===== src/rtl/store_fwd_buf_pkg.sv =====
// Shared defaults, the speculation-level type and the branch-promotion table lookup.
package store_fwd_buf_pkg;
  localparam int INST_ID_BIT_DEF    = 8;
  localparam int ADDR_BIT_DEF       = 16;
  localparam int DATA_BIT_DEF       = 16;
  localparam int BUF_DEPTH_DEF      = 16;
  localparam int SPEC_DEPTH_DEF     = 4;
  localparam int SPEC_LEVEL_BIT_DEF = $clog2(SPEC_DEPTH_DEF) + 1;
  localparam int LVL_VEC_MAX        = 64;
  localparam int LVL_SLICE_MAX      = 32;

  typedef logic [SPEC_LEVEL_BIT_DEF-1:0] spec_level_t;

  // Slice `lvl` of the packed next-level table; levels past the table keep their value.
  function automatic logic [7:0] succ_level_lookup(
    input logic [LVL_VEC_MAX-1:0] tbl,
    input logic [7:0]             lvl,
    input int                     lvl_bit,
    input int                     n_slice
  );
    logic [LVL_VEC_MAX-1:0] mask;
    logic [7:0]             res;
    mask = (LVL_VEC_MAX'(1) << lvl_bit) - LVL_VEC_MAX'(1);
    res  = lvl;
    for (int s = 0; s < LVL_SLICE_MAX; s++) begin
      if (s < n_slice && lvl == 8'(s)) res = 8'((tbl >> (s * lvl_bit)) & mask);
    end
    return res;
  endfunction
endpackage


===== src/rtl/store_fwd_buf_if.sv =====
// Enqueue, commit, branch-resolution and load-forwarding signals of the store buffer.
interface store_fwd_buf_if #(
  parameter int INST_ID_BIT    = 8,
  parameter int ADDR_BIT       = 16,
  parameter int DATA_BIT       = 16,
  parameter int BUF_DEPTH      = 16,
  parameter int SPEC_DEPTH     = 4,
  parameter int SPEC_LEVEL_BIT = $clog2(SPEC_DEPTH) + 1,
  parameter int PTR_BIT        = $clog2(BUF_DEPTH)
);
  logic                                    in_vld;
  logic                                    in_rdy;
  logic [INST_ID_BIT-1:0]                  in_id;
  logic [ADDR_BIT-1:0]                     in_addr;
  logic [DATA_BIT-1:0]                     in_data;
  logic [SPEC_LEVEL_BIT-1:0]               in_spec_level;
  logic                                    out_vld;
  logic                                    out_rdy;
  logic [INST_ID_BIT-1:0]                  out_id;
  logic [ADDR_BIT-1:0]                     out_addr;
  logic [DATA_BIT-1:0]                     out_data;
  logic                                    empty;
  logic [PTR_BIT:0]                        count;
  logic                                    br_pred_vld;
  logic                                    br_pred_succ;
  logic [SPEC_LEVEL_BIT-1:0]               br_pred_fail_level;
  logic [SPEC_LEVEL_BIT*(SPEC_DEPTH+1)-1:0] br_pred_succ_nxt_levels;
  logic                                    ld_vld;
  logic [ADDR_BIT-1:0]                     ld_addr;
  logic                                    ld_hit;
  logic [DATA_BIT-1:0]                     ld_data;
  logic [INST_ID_BIT-1:0]                  ld_id;

  modport master (
    output in_vld, in_id, in_addr, in_data, in_spec_level, out_rdy,
           br_pred_vld, br_pred_succ, br_pred_fail_level, br_pred_succ_nxt_levels,
           ld_vld, ld_addr,
    input  in_rdy, out_vld, out_id, out_addr, out_data, empty, count,
           ld_hit, ld_data, ld_id
  );

  modport slave (
    input  in_vld, in_id, in_addr, in_data, in_spec_level, out_rdy,
           br_pred_vld, br_pred_succ, br_pred_fail_level, br_pred_succ_nxt_levels,
           ld_vld, ld_addr,
    output in_rdy, out_vld, out_id, out_addr, out_data, empty, count,
           ld_hit, ld_data, ld_id
  );
endinterface


===== src/rtl/store_fwd_buf_match_sel.sv =====
// Youngest-match selector: scans from wptr-1 back around the ring, first hit wins.
module sfb_match_sel #(
  parameter int BUF_DEPTH = 16,
  parameter int PTR_BIT   = $clog2(BUF_DEPTH)
) (
  input  logic [BUF_DEPTH-1:0] cmp_i,
  input  logic [PTR_BIT-1:0]   wptr_i,
  output logic                 hit_o,
  output logic [PTR_BIT-1:0]   sel_o
);
  logic [PTR_BIT-1:0] idx;

  // Walk oldest to youngest so a later (younger) match overrides an earlier one.
  always_comb begin
    hit_o = 1'b0;
    sel_o = '0;
    idx   = '0;
    for (int k = BUF_DEPTH; k >= 1; k--) begin
      idx = wptr_i - PTR_BIT'(k);
      if (cmp_i[idx]) begin
        hit_o = 1'b1;
        sel_o = idx;
      end
    end
  end
endmodule


===== src/rtl/store_fwd_buf.sv =====
// Speculative store buffer: in-order commit of non-speculative stores, branch squash/promotion, load forwarding.
module store_fwd_buf
  import store_fwd_buf_pkg::*;
#(
  parameter int INST_ID_BIT    = INST_ID_BIT_DEF,
  parameter int ADDR_BIT       = ADDR_BIT_DEF,
  parameter int DATA_BIT       = DATA_BIT_DEF,
  parameter int BUF_DEPTH      = BUF_DEPTH_DEF,
  parameter int SPEC_DEPTH     = SPEC_DEPTH_DEF,
  parameter int SPEC_LEVEL_BIT = $clog2(SPEC_DEPTH) + 1,
  parameter int PTR_BIT        = $clog2(BUF_DEPTH)
) (
  input  logic           clk,
  input  logic           rst,
  store_fwd_buf_if.slave bus
);
  logic [BUF_DEPTH-1:0]      vld_q, vld_d;
  logic [SPEC_LEVEL_BIT-1:0] lvl_q  [BUF_DEPTH];
  logic [SPEC_LEVEL_BIT-1:0] lvl_d  [BUF_DEPTH];
  logic [INST_ID_BIT-1:0]    id_q   [BUF_DEPTH];
  logic [ADDR_BIT-1:0]       addr_q [BUF_DEPTH];
  logic [DATA_BIT-1:0]       data_q [BUF_DEPTH];
  logic [PTR_BIT-1:0]        wptr_q, wptr_d, rptr_q, rptr_d;
  logic [PTR_BIT:0]          count_q, count_d;
  logic                      enq, commit, skip, deq, head_vld;
  logic [BUF_DEPTH-1:0]      ld_cmp;
  logic                      ld_any;
  logic [PTR_BIT-1:0]        ld_sel;
  logic [LVL_VEC_MAX-1:0]    lvl_tbl;

  assign head_vld     = vld_q[rptr_q];
  assign bus.in_rdy   = int'(count_q) < BUF_DEPTH;
  assign bus.out_vld  = head_vld && (lvl_q[rptr_q] == '0);
  assign bus.out_id   = id_q[rptr_q];
  assign bus.out_addr = addr_q[rptr_q];
  assign bus.out_data = data_q[rptr_q];
  assign bus.empty    = ~|vld_q;
  assign bus.count    = count_q;

  assign enq     = bus.in_vld && bus.in_rdy;
  assign commit  = bus.out_vld && bus.out_rdy;
  // Squashed slots are reclaimed here, one per cycle, once they reach the head.
  assign skip    = !head_vld && (count_q != '0);
  assign deq     = commit || skip;
  assign lvl_tbl = LVL_VEC_MAX'(bus.br_pred_succ_nxt_levels);

  always_comb begin
    vld_d = vld_q;
    for (int i = 0; i < BUF_DEPTH; i++) begin
      lvl_d[i] = lvl_q[i];
      if (bus.br_pred_vld) begin
        if (bus.br_pred_succ) begin
          if (vld_q[i]) begin
            lvl_d[i] = SPEC_LEVEL_BIT'(succ_level_lookup(lvl_tbl, 8'(lvl_q[i]),
                                                         SPEC_LEVEL_BIT, SPEC_DEPTH + 1));
          end
        end else if (lvl_q[i] >= bus.br_pred_fail_level) begin
          vld_d[i] = 1'b0;
        end
      end
      if (commit && PTR_BIT'(i) == rptr_q) vld_d[i] = 1'b0;
      if (enq && PTR_BIT'(i) == wptr_q) begin
        vld_d[i] = 1'b1;
        lvl_d[i] = bus.in_spec_level;
      end
    end
  end

  always_comb begin
    wptr_d  = wptr_q;
    rptr_d  = rptr_q;
    count_d = count_q;
    if (enq) wptr_d = wptr_q + PTR_BIT'(1);
    if (deq) rptr_d = rptr_q + PTR_BIT'(1);
    if (enq && !deq)      count_d = count_q + (PTR_BIT+1)'(1);
    else if (!enq && deq) count_d = count_q - (PTR_BIT+1)'(1);
  end

  always_ff @(posedge clk) begin
    if (rst) begin
      vld_q   <= '0;
      wptr_q  <= '0;
      rptr_q  <= '0;
      count_q <= '0;
    end else begin
      vld_q   <= vld_d;
      wptr_q  <= wptr_d;
      rptr_q  <= rptr_d;
      count_q <= count_d;
    end
  end

  always_ff @(posedge clk) begin
    if (!rst) lvl_q <= lvl_d;
    if (!rst && enq) begin
      id_q[wptr_q]   <= bus.in_id;
      addr_q[wptr_q] <= bus.in_addr;
      data_q[wptr_q] <= bus.in_data;
    end
  end

  always_comb begin
    for (int i = 0; i < BUF_DEPTH; i++) ld_cmp[i] = vld_q[i] && (addr_q[i] == bus.ld_addr);
  end

  sfb_match_sel #(
    .BUF_DEPTH (BUF_DEPTH),
    .PTR_BIT   (PTR_BIT)
  ) u_match_sel (
    .cmp_i  (ld_cmp),
    .wptr_i (wptr_q),
    .hit_o  (ld_any),
    .sel_o  (ld_sel)
  );

  assign bus.ld_hit  = bus.ld_vld && ld_any;
  assign bus.ld_data = bus.ld_hit ? data_q[ld_sel] : '0;
  assign bus.ld_id   = bus.ld_hit ? id_q[ld_sel] : '0;
endmodule


===== src/flat_wrapper.sv =====
// flat-port wrapper written by rule: the top's interface ports become plain ports
module store_fwd_buf_flat import store_fwd_buf_pkg::*;
#(
  parameter int INST_ID_BIT    = INST_ID_BIT_DEF,
  parameter int ADDR_BIT       = ADDR_BIT_DEF,
  parameter int DATA_BIT       = DATA_BIT_DEF,
  parameter int BUF_DEPTH      = BUF_DEPTH_DEF,
  parameter int SPEC_DEPTH     = SPEC_DEPTH_DEF,
  parameter int SPEC_LEVEL_BIT = $clog2(SPEC_DEPTH) + 1,
  parameter int PTR_BIT        = $clog2(BUF_DEPTH)
)
  (clk, rst, bus_in_vld, bus_in_id, bus_in_addr, bus_in_data, bus_in_spec_level, bus_out_rdy, bus_br_pred_vld, bus_br_pred_succ, bus_br_pred_fail_level, bus_br_pred_succ_nxt_levels, bus_ld_vld, bus_ld_addr, bus_in_rdy, bus_out_vld, bus_out_id, bus_out_addr, bus_out_data, bus_empty, bus_count, bus_ld_hit, bus_ld_data, bus_ld_id);
  store_fwd_buf_if #(.INST_ID_BIT(INST_ID_BIT), .ADDR_BIT(ADDR_BIT), .DATA_BIT(DATA_BIT), .BUF_DEPTH(BUF_DEPTH), .SPEC_DEPTH(SPEC_DEPTH), .SPEC_LEVEL_BIT(SPEC_LEVEL_BIT), .PTR_BIT(PTR_BIT)) bus_i ();
  input  logic clk;
  input  logic rst;
  input wire logic [$bits(bus_i.in_vld)-1:0] bus_in_vld;
  input wire logic [$bits(bus_i.in_id)-1:0] bus_in_id;
  input wire logic [$bits(bus_i.in_addr)-1:0] bus_in_addr;
  input wire logic [$bits(bus_i.in_data)-1:0] bus_in_data;
  input wire logic [$bits(bus_i.in_spec_level)-1:0] bus_in_spec_level;
  input wire logic [$bits(bus_i.out_rdy)-1:0] bus_out_rdy;
  input wire logic [$bits(bus_i.br_pred_vld)-1:0] bus_br_pred_vld;
  input wire logic [$bits(bus_i.br_pred_succ)-1:0] bus_br_pred_succ;
  input wire logic [$bits(bus_i.br_pred_fail_level)-1:0] bus_br_pred_fail_level;
  input wire logic [$bits(bus_i.br_pred_succ_nxt_levels)-1:0] bus_br_pred_succ_nxt_levels;
  input wire logic [$bits(bus_i.ld_vld)-1:0] bus_ld_vld;
  input wire logic [$bits(bus_i.ld_addr)-1:0] bus_ld_addr;
  output wire logic [$bits(bus_i.in_rdy)-1:0] bus_in_rdy;
  output wire logic [$bits(bus_i.out_vld)-1:0] bus_out_vld;
  output wire logic [$bits(bus_i.out_id)-1:0] bus_out_id;
  output wire logic [$bits(bus_i.out_addr)-1:0] bus_out_addr;
  output wire logic [$bits(bus_i.out_data)-1:0] bus_out_data;
  output wire logic [$bits(bus_i.empty)-1:0] bus_empty;
  output wire logic [$bits(bus_i.count)-1:0] bus_count;
  output wire logic [$bits(bus_i.ld_hit)-1:0] bus_ld_hit;
  output wire logic [$bits(bus_i.ld_data)-1:0] bus_ld_data;
  output wire logic [$bits(bus_i.ld_id)-1:0] bus_ld_id;
  assign bus_i.in_vld = bus_in_vld;
  assign bus_i.in_id = bus_in_id;
  assign bus_i.in_addr = bus_in_addr;
  assign bus_i.in_data = bus_in_data;
  assign bus_i.in_spec_level = bus_in_spec_level;
  assign bus_i.out_rdy = bus_out_rdy;
  assign bus_i.br_pred_vld = bus_br_pred_vld;
  assign bus_i.br_pred_succ = bus_br_pred_succ;
  assign bus_i.br_pred_fail_level = bus_br_pred_fail_level;
  assign bus_i.br_pred_succ_nxt_levels = bus_br_pred_succ_nxt_levels;
  assign bus_i.ld_vld = bus_ld_vld;
  assign bus_i.ld_addr = bus_ld_addr;
  assign bus_in_rdy = bus_i.in_rdy;
  assign bus_out_vld = bus_i.out_vld;
  assign bus_out_id = bus_i.out_id;
  assign bus_out_addr = bus_i.out_addr;
  assign bus_out_data = bus_i.out_data;
  assign bus_empty = bus_i.empty;
  assign bus_count = bus_i.count;
  assign bus_ld_hit = bus_i.ld_hit;
  assign bus_ld_data = bus_i.ld_data;
  assign bus_ld_id = bus_i.ld_id;
  store_fwd_buf #(.INST_ID_BIT(INST_ID_BIT), .ADDR_BIT(ADDR_BIT), .DATA_BIT(DATA_BIT), .BUF_DEPTH(BUF_DEPTH), .SPEC_DEPTH(SPEC_DEPTH), .SPEC_LEVEL_BIT(SPEC_LEVEL_BIT), .PTR_BIT(PTR_BIT)) u_core (.clk(clk), .rst(rst), .bus(bus_i));
endmodule

===== config.mk =====
export PLATFORM = ihp-sg13g2
export DESIGN_NAME = store_fwd_buf_flat
export DESIGN_NICKNAME = d
export VERILOG_FILES = /design/src/rtl/store_fwd_buf_pkg.sv /design/src/rtl/store_fwd_buf_if.sv /design/src/rtl/store_fwd_buf_match_sel.sv /design/src/rtl/store_fwd_buf.sv /design/src/flat_wrapper.sv
export SDC_FILE = /design/constraint.sdc
export NUM_CORES = 2
export LEC_CHECK = 0
export ABC_AREA = 1
export BUFFER_PORTS_ARGS = -buffer_cell sg13g2_buf_2
export CORE_MARGIN = 20
export CORE_UTILIZATION = 58
export CTS_BUF_LIST = sg13g2_buf_16
export CTS_CLUSTER_SIZE = 4
export DETAILED_ROUTE_END_ITERATION = 7
export PLACE_DENSITY = 0.8
export SYNTH_ARGS = -nofsm -noshare
export SYNTH_HDL_FRONTEND = slang
export SYNTH_SLANG_ARGS = --single-unit

===== constraint.sdc =====
create_clock -name clk -period 3.9 [get_ports clk]
set_clock_uncertainty 0.15 [all_clocks]
set_input_delay 0.78 -clock clk [delete_from_list [all_inputs] [get_ports clk]]
set_output_delay 0.78 -clock clk [all_outputs]
set_load 0.01 [all_outputs]

==> metrics.cfg <==
[clocking]
cts_root_buf = buf_16
htreeDepth = 5
numCtsBuffers = 230
clk_latency_ns = 0.42
cts_tree = done
clock_path_buffers = 4
clk_transition_reported_paths_ns = 0.02
cts.sinks = 721
holdBufCountCts = 0

[status]
status = finished, violations left
violations = fanout limit, setup timing

[cells_and_area]
final_util_pct = 75.3
final_cell_area_mm2 = 0.127
area_delta_synth_final_pct = 28.1
drive_gt1_share_pct = 13.6
final_common_cell = nand2_1
layout_common_cells = nand2_1 (1824), buf_1 (1291), o21ai_1 (1271)
layoutNonFillerInstCount = 10100
fin_nets = 10100
diodes = 0

[synthesis]
synth_top_area_share_pct = 35.6
ys_ff_latch = 721
ys_warn_count = 1
ys_types = 40
seq_area_frac_synth_pct = 35.6
synthCells = 8036
yosysTopAreaCell = dfrbpq_1
netlist_area_mm2 = 0.0992
synth_area_leaders = dfrbpq_1 (36%), nand2_1 (15%), o21ai_1 (12%)
avgSynthCellArea_um2 = 12.3

[setup_path]
reg2reg_slack_ns = 1.05
crit_path_top_delay_cell = nor2_2
cp_common_cell = nand2_1
reg2reg_from = u_core.bus.count[4]
cp_top_family = simple AND/OR/NAND/NOR gates
reg2reg_to = u_core.addr_q[10][15]
critPathArrivalTime_ns = 4.10
cp_max_fo = 8
end_kind = output port
crit_type = input port to output port
cp.required_ns = 2.97
worst-path-buf-inv = 11
critical_path.max_stage_delay_ns = 0.14
startpoint_type = input port
rr_worst_depth = 12

[sta]
slew_headroom_pct = 68.6
fmax_mhz = 199
hold_viol_final = 0
setup_slack_ns = -1.13
finalSetupViolCount = 25
drv_fanout = 1
worst_pin_slew_ns = 0.787
tns_ns = -25.69
rsz0062_at_grt = yes
slew_violations = 0
fin_crit_sh_pct = 129
finalCriticalPeriod_ns = 5.03

[route]
vias_per_cell = 6.72
num_vias = 67600
wl_per_cell_um = 32.7
ant_nets = 0
drt_wl_total_um = 329000
drc = 0
drtIter0Drc = 7754
dr.pass1.iters = 6

[floorplan]
num_rows = 108
ioPinCount = 157
nWellTaps = 0
die_height_um = 454
start_util_pct = 58.8
die_w_um = 454
die_area_mm2 = 0.206
core_mm2 = 0.169

[placement]
numPortBuffers = 156
hpwl_um = 245000
dp.cells = 9716
gp_congestion = 0.646
placed_area_mm2 = 0.112

[pwr]
p_total_mw = 40.3
leakagePower_nw = 3680
p_per_area_mw_per_mm2 = 317
peakVddDrop_mv = 9.30

[global_routing]
track_usage_pct = 19.6
overflow = 0
grt_pass1_wl_um = 464000
grt_pass1_vias = 60100
grt_max_degree = 17
antenna_found_initial = 2

[flow_run]
cap_violations = 0

[min_path]
min-delay-start = u_core.data_q[10][2]
min_path_type = flip-flop to flip-flop
min_to = u_core.data_q[10][2]
min_path_cells = 2

[kinds of logic (layout without fill, tap and decap cells)]
kind of cell / count (synthesis) / in the layout / synth area share (%)
AND/OR/NAND/NOR: 3949 / 3949 / 32.4
other: 1 / 721 / 0.00732
buffers and inverters: 1389 / 2695 / 12.9
multiplexers: 6 / 6 / 0.110
flip-flops: 721 / 721 / 35.6
AO/OA/AOI/OAI: 1851 / 1851 / 17.2
XOR/XNOR: 119 / 119 / 1.74
[layout make-up]
cell class,count,area [um^2]
multi-input combinational,5925,52100
fill,7198,41700
sequential,721,35300
timing repair buffer,1862,19900
clock buffer,241,10900
tie,721,5230
inverter,590,3610
clock inverter,2,12.7
[worst max path at each step]
stage	slack (ns)	from	to	cells after the start
2_1_floorplan	-0.11	bus_ld_addr[0]	bus_ld_data[2]	41
3_3_place_gp	-1.05	bus_ld_addr[6]	bus_ld_data[9]	41
3_5_place_dp	-1.18	bus_ld_addr[6]	bus_ld_data[9]	35
4_1_cts	-0.82	bus_ld_addr[10]	bus_ld_data[11]	46
5_1_grt	-1.25	bus_ld_addr[4]	bus_ld_data[13]	46
6_report	-1.13	bus_ld_addr[4]	bus_ld_data[0]	40
[tightest hold or removal path, stage by stage, from the launching register on]
cell and delay, ns:
dfrbpq_1 0.17, nand2_1 0.04, o21ai_1 0.04
[per-layer routing]
layer | routed length (um) | share of wire (%) | track usage, %
Metal2 | 130000 | 40 | 44.4
Metal3 | 138000 | 42 | 30.8
Metal4 | 55700 | 17 | 4.32
Metal5 | 5120 | 1.6 | 0.414
[sequential cells by signal, indices dropped and copies added, names as in the netlist, named ones only]
register          count
u_core.addr_q       256
u_core.id_q         128
u_core.wptr_q         4
u_core.rptr_q         4
u_core.data_q       256
u_core.lvl_q         48
u_core.vld_q         16
u_core.bus.count      5
[timing repair]
action / in CTS / in global routing
pin swaps: 150 / 153
setup endpoints to repair: 25 / 25
gates resized for setup: 304 / 217
endpoints found under the hold margin: 0 / 0
setup buffers: 67 / 40
[Yosys cell counts]
cell type	n
xnor2_1	79
buf_16	50
buf_2	80
buf_8	66
a21o_1	7
inv_4	9
nand4_1	56
xor2_1	40
nor4_1	8
a21oi_1	463
buf_1	554
tiehi	1
inv_2	9
a221oi_1	14
nor3_2	12
and2_1	35
nand2_2	154
nand2_1	2013
nand2b_1	87
nand3_1	869
and4_1	1
nor2b_2	27
nor2_2	55
a22oi_1	90
nand2b_2	1
or4_1	2
or2_1	2
dfrbpq_1	721
nor2_1	463
nand3b_1	23
nor2b_1	42
nor3_1	94
buf_4	49
inv_16	5
and3_1	5
inv_1	559
o21ai_1	1271
inv_8	8
a21oi_2	6
mux2_1	6
[through the flow]
stage                     setup WS, ns  hold slack [ns]
after global routing             -1.25            0.152
final                            -1.13            0.139
after CTS                       -0.816            0.138
after floorplan                 -0.108            0.118
after detailed placement         -1.18            0.131
after global placement           -1.05            0.128
[report_power, final]
group	internal (mW)	switching, mW	total, mW
Clock	8.95	3.34	12.3
Combinational	7.04	8.97	16.0
Sequential	11.3	0.695	12.0
Total	27.3	13.0	40.3
Note: power is estimated with default switching activity, not from simulation.
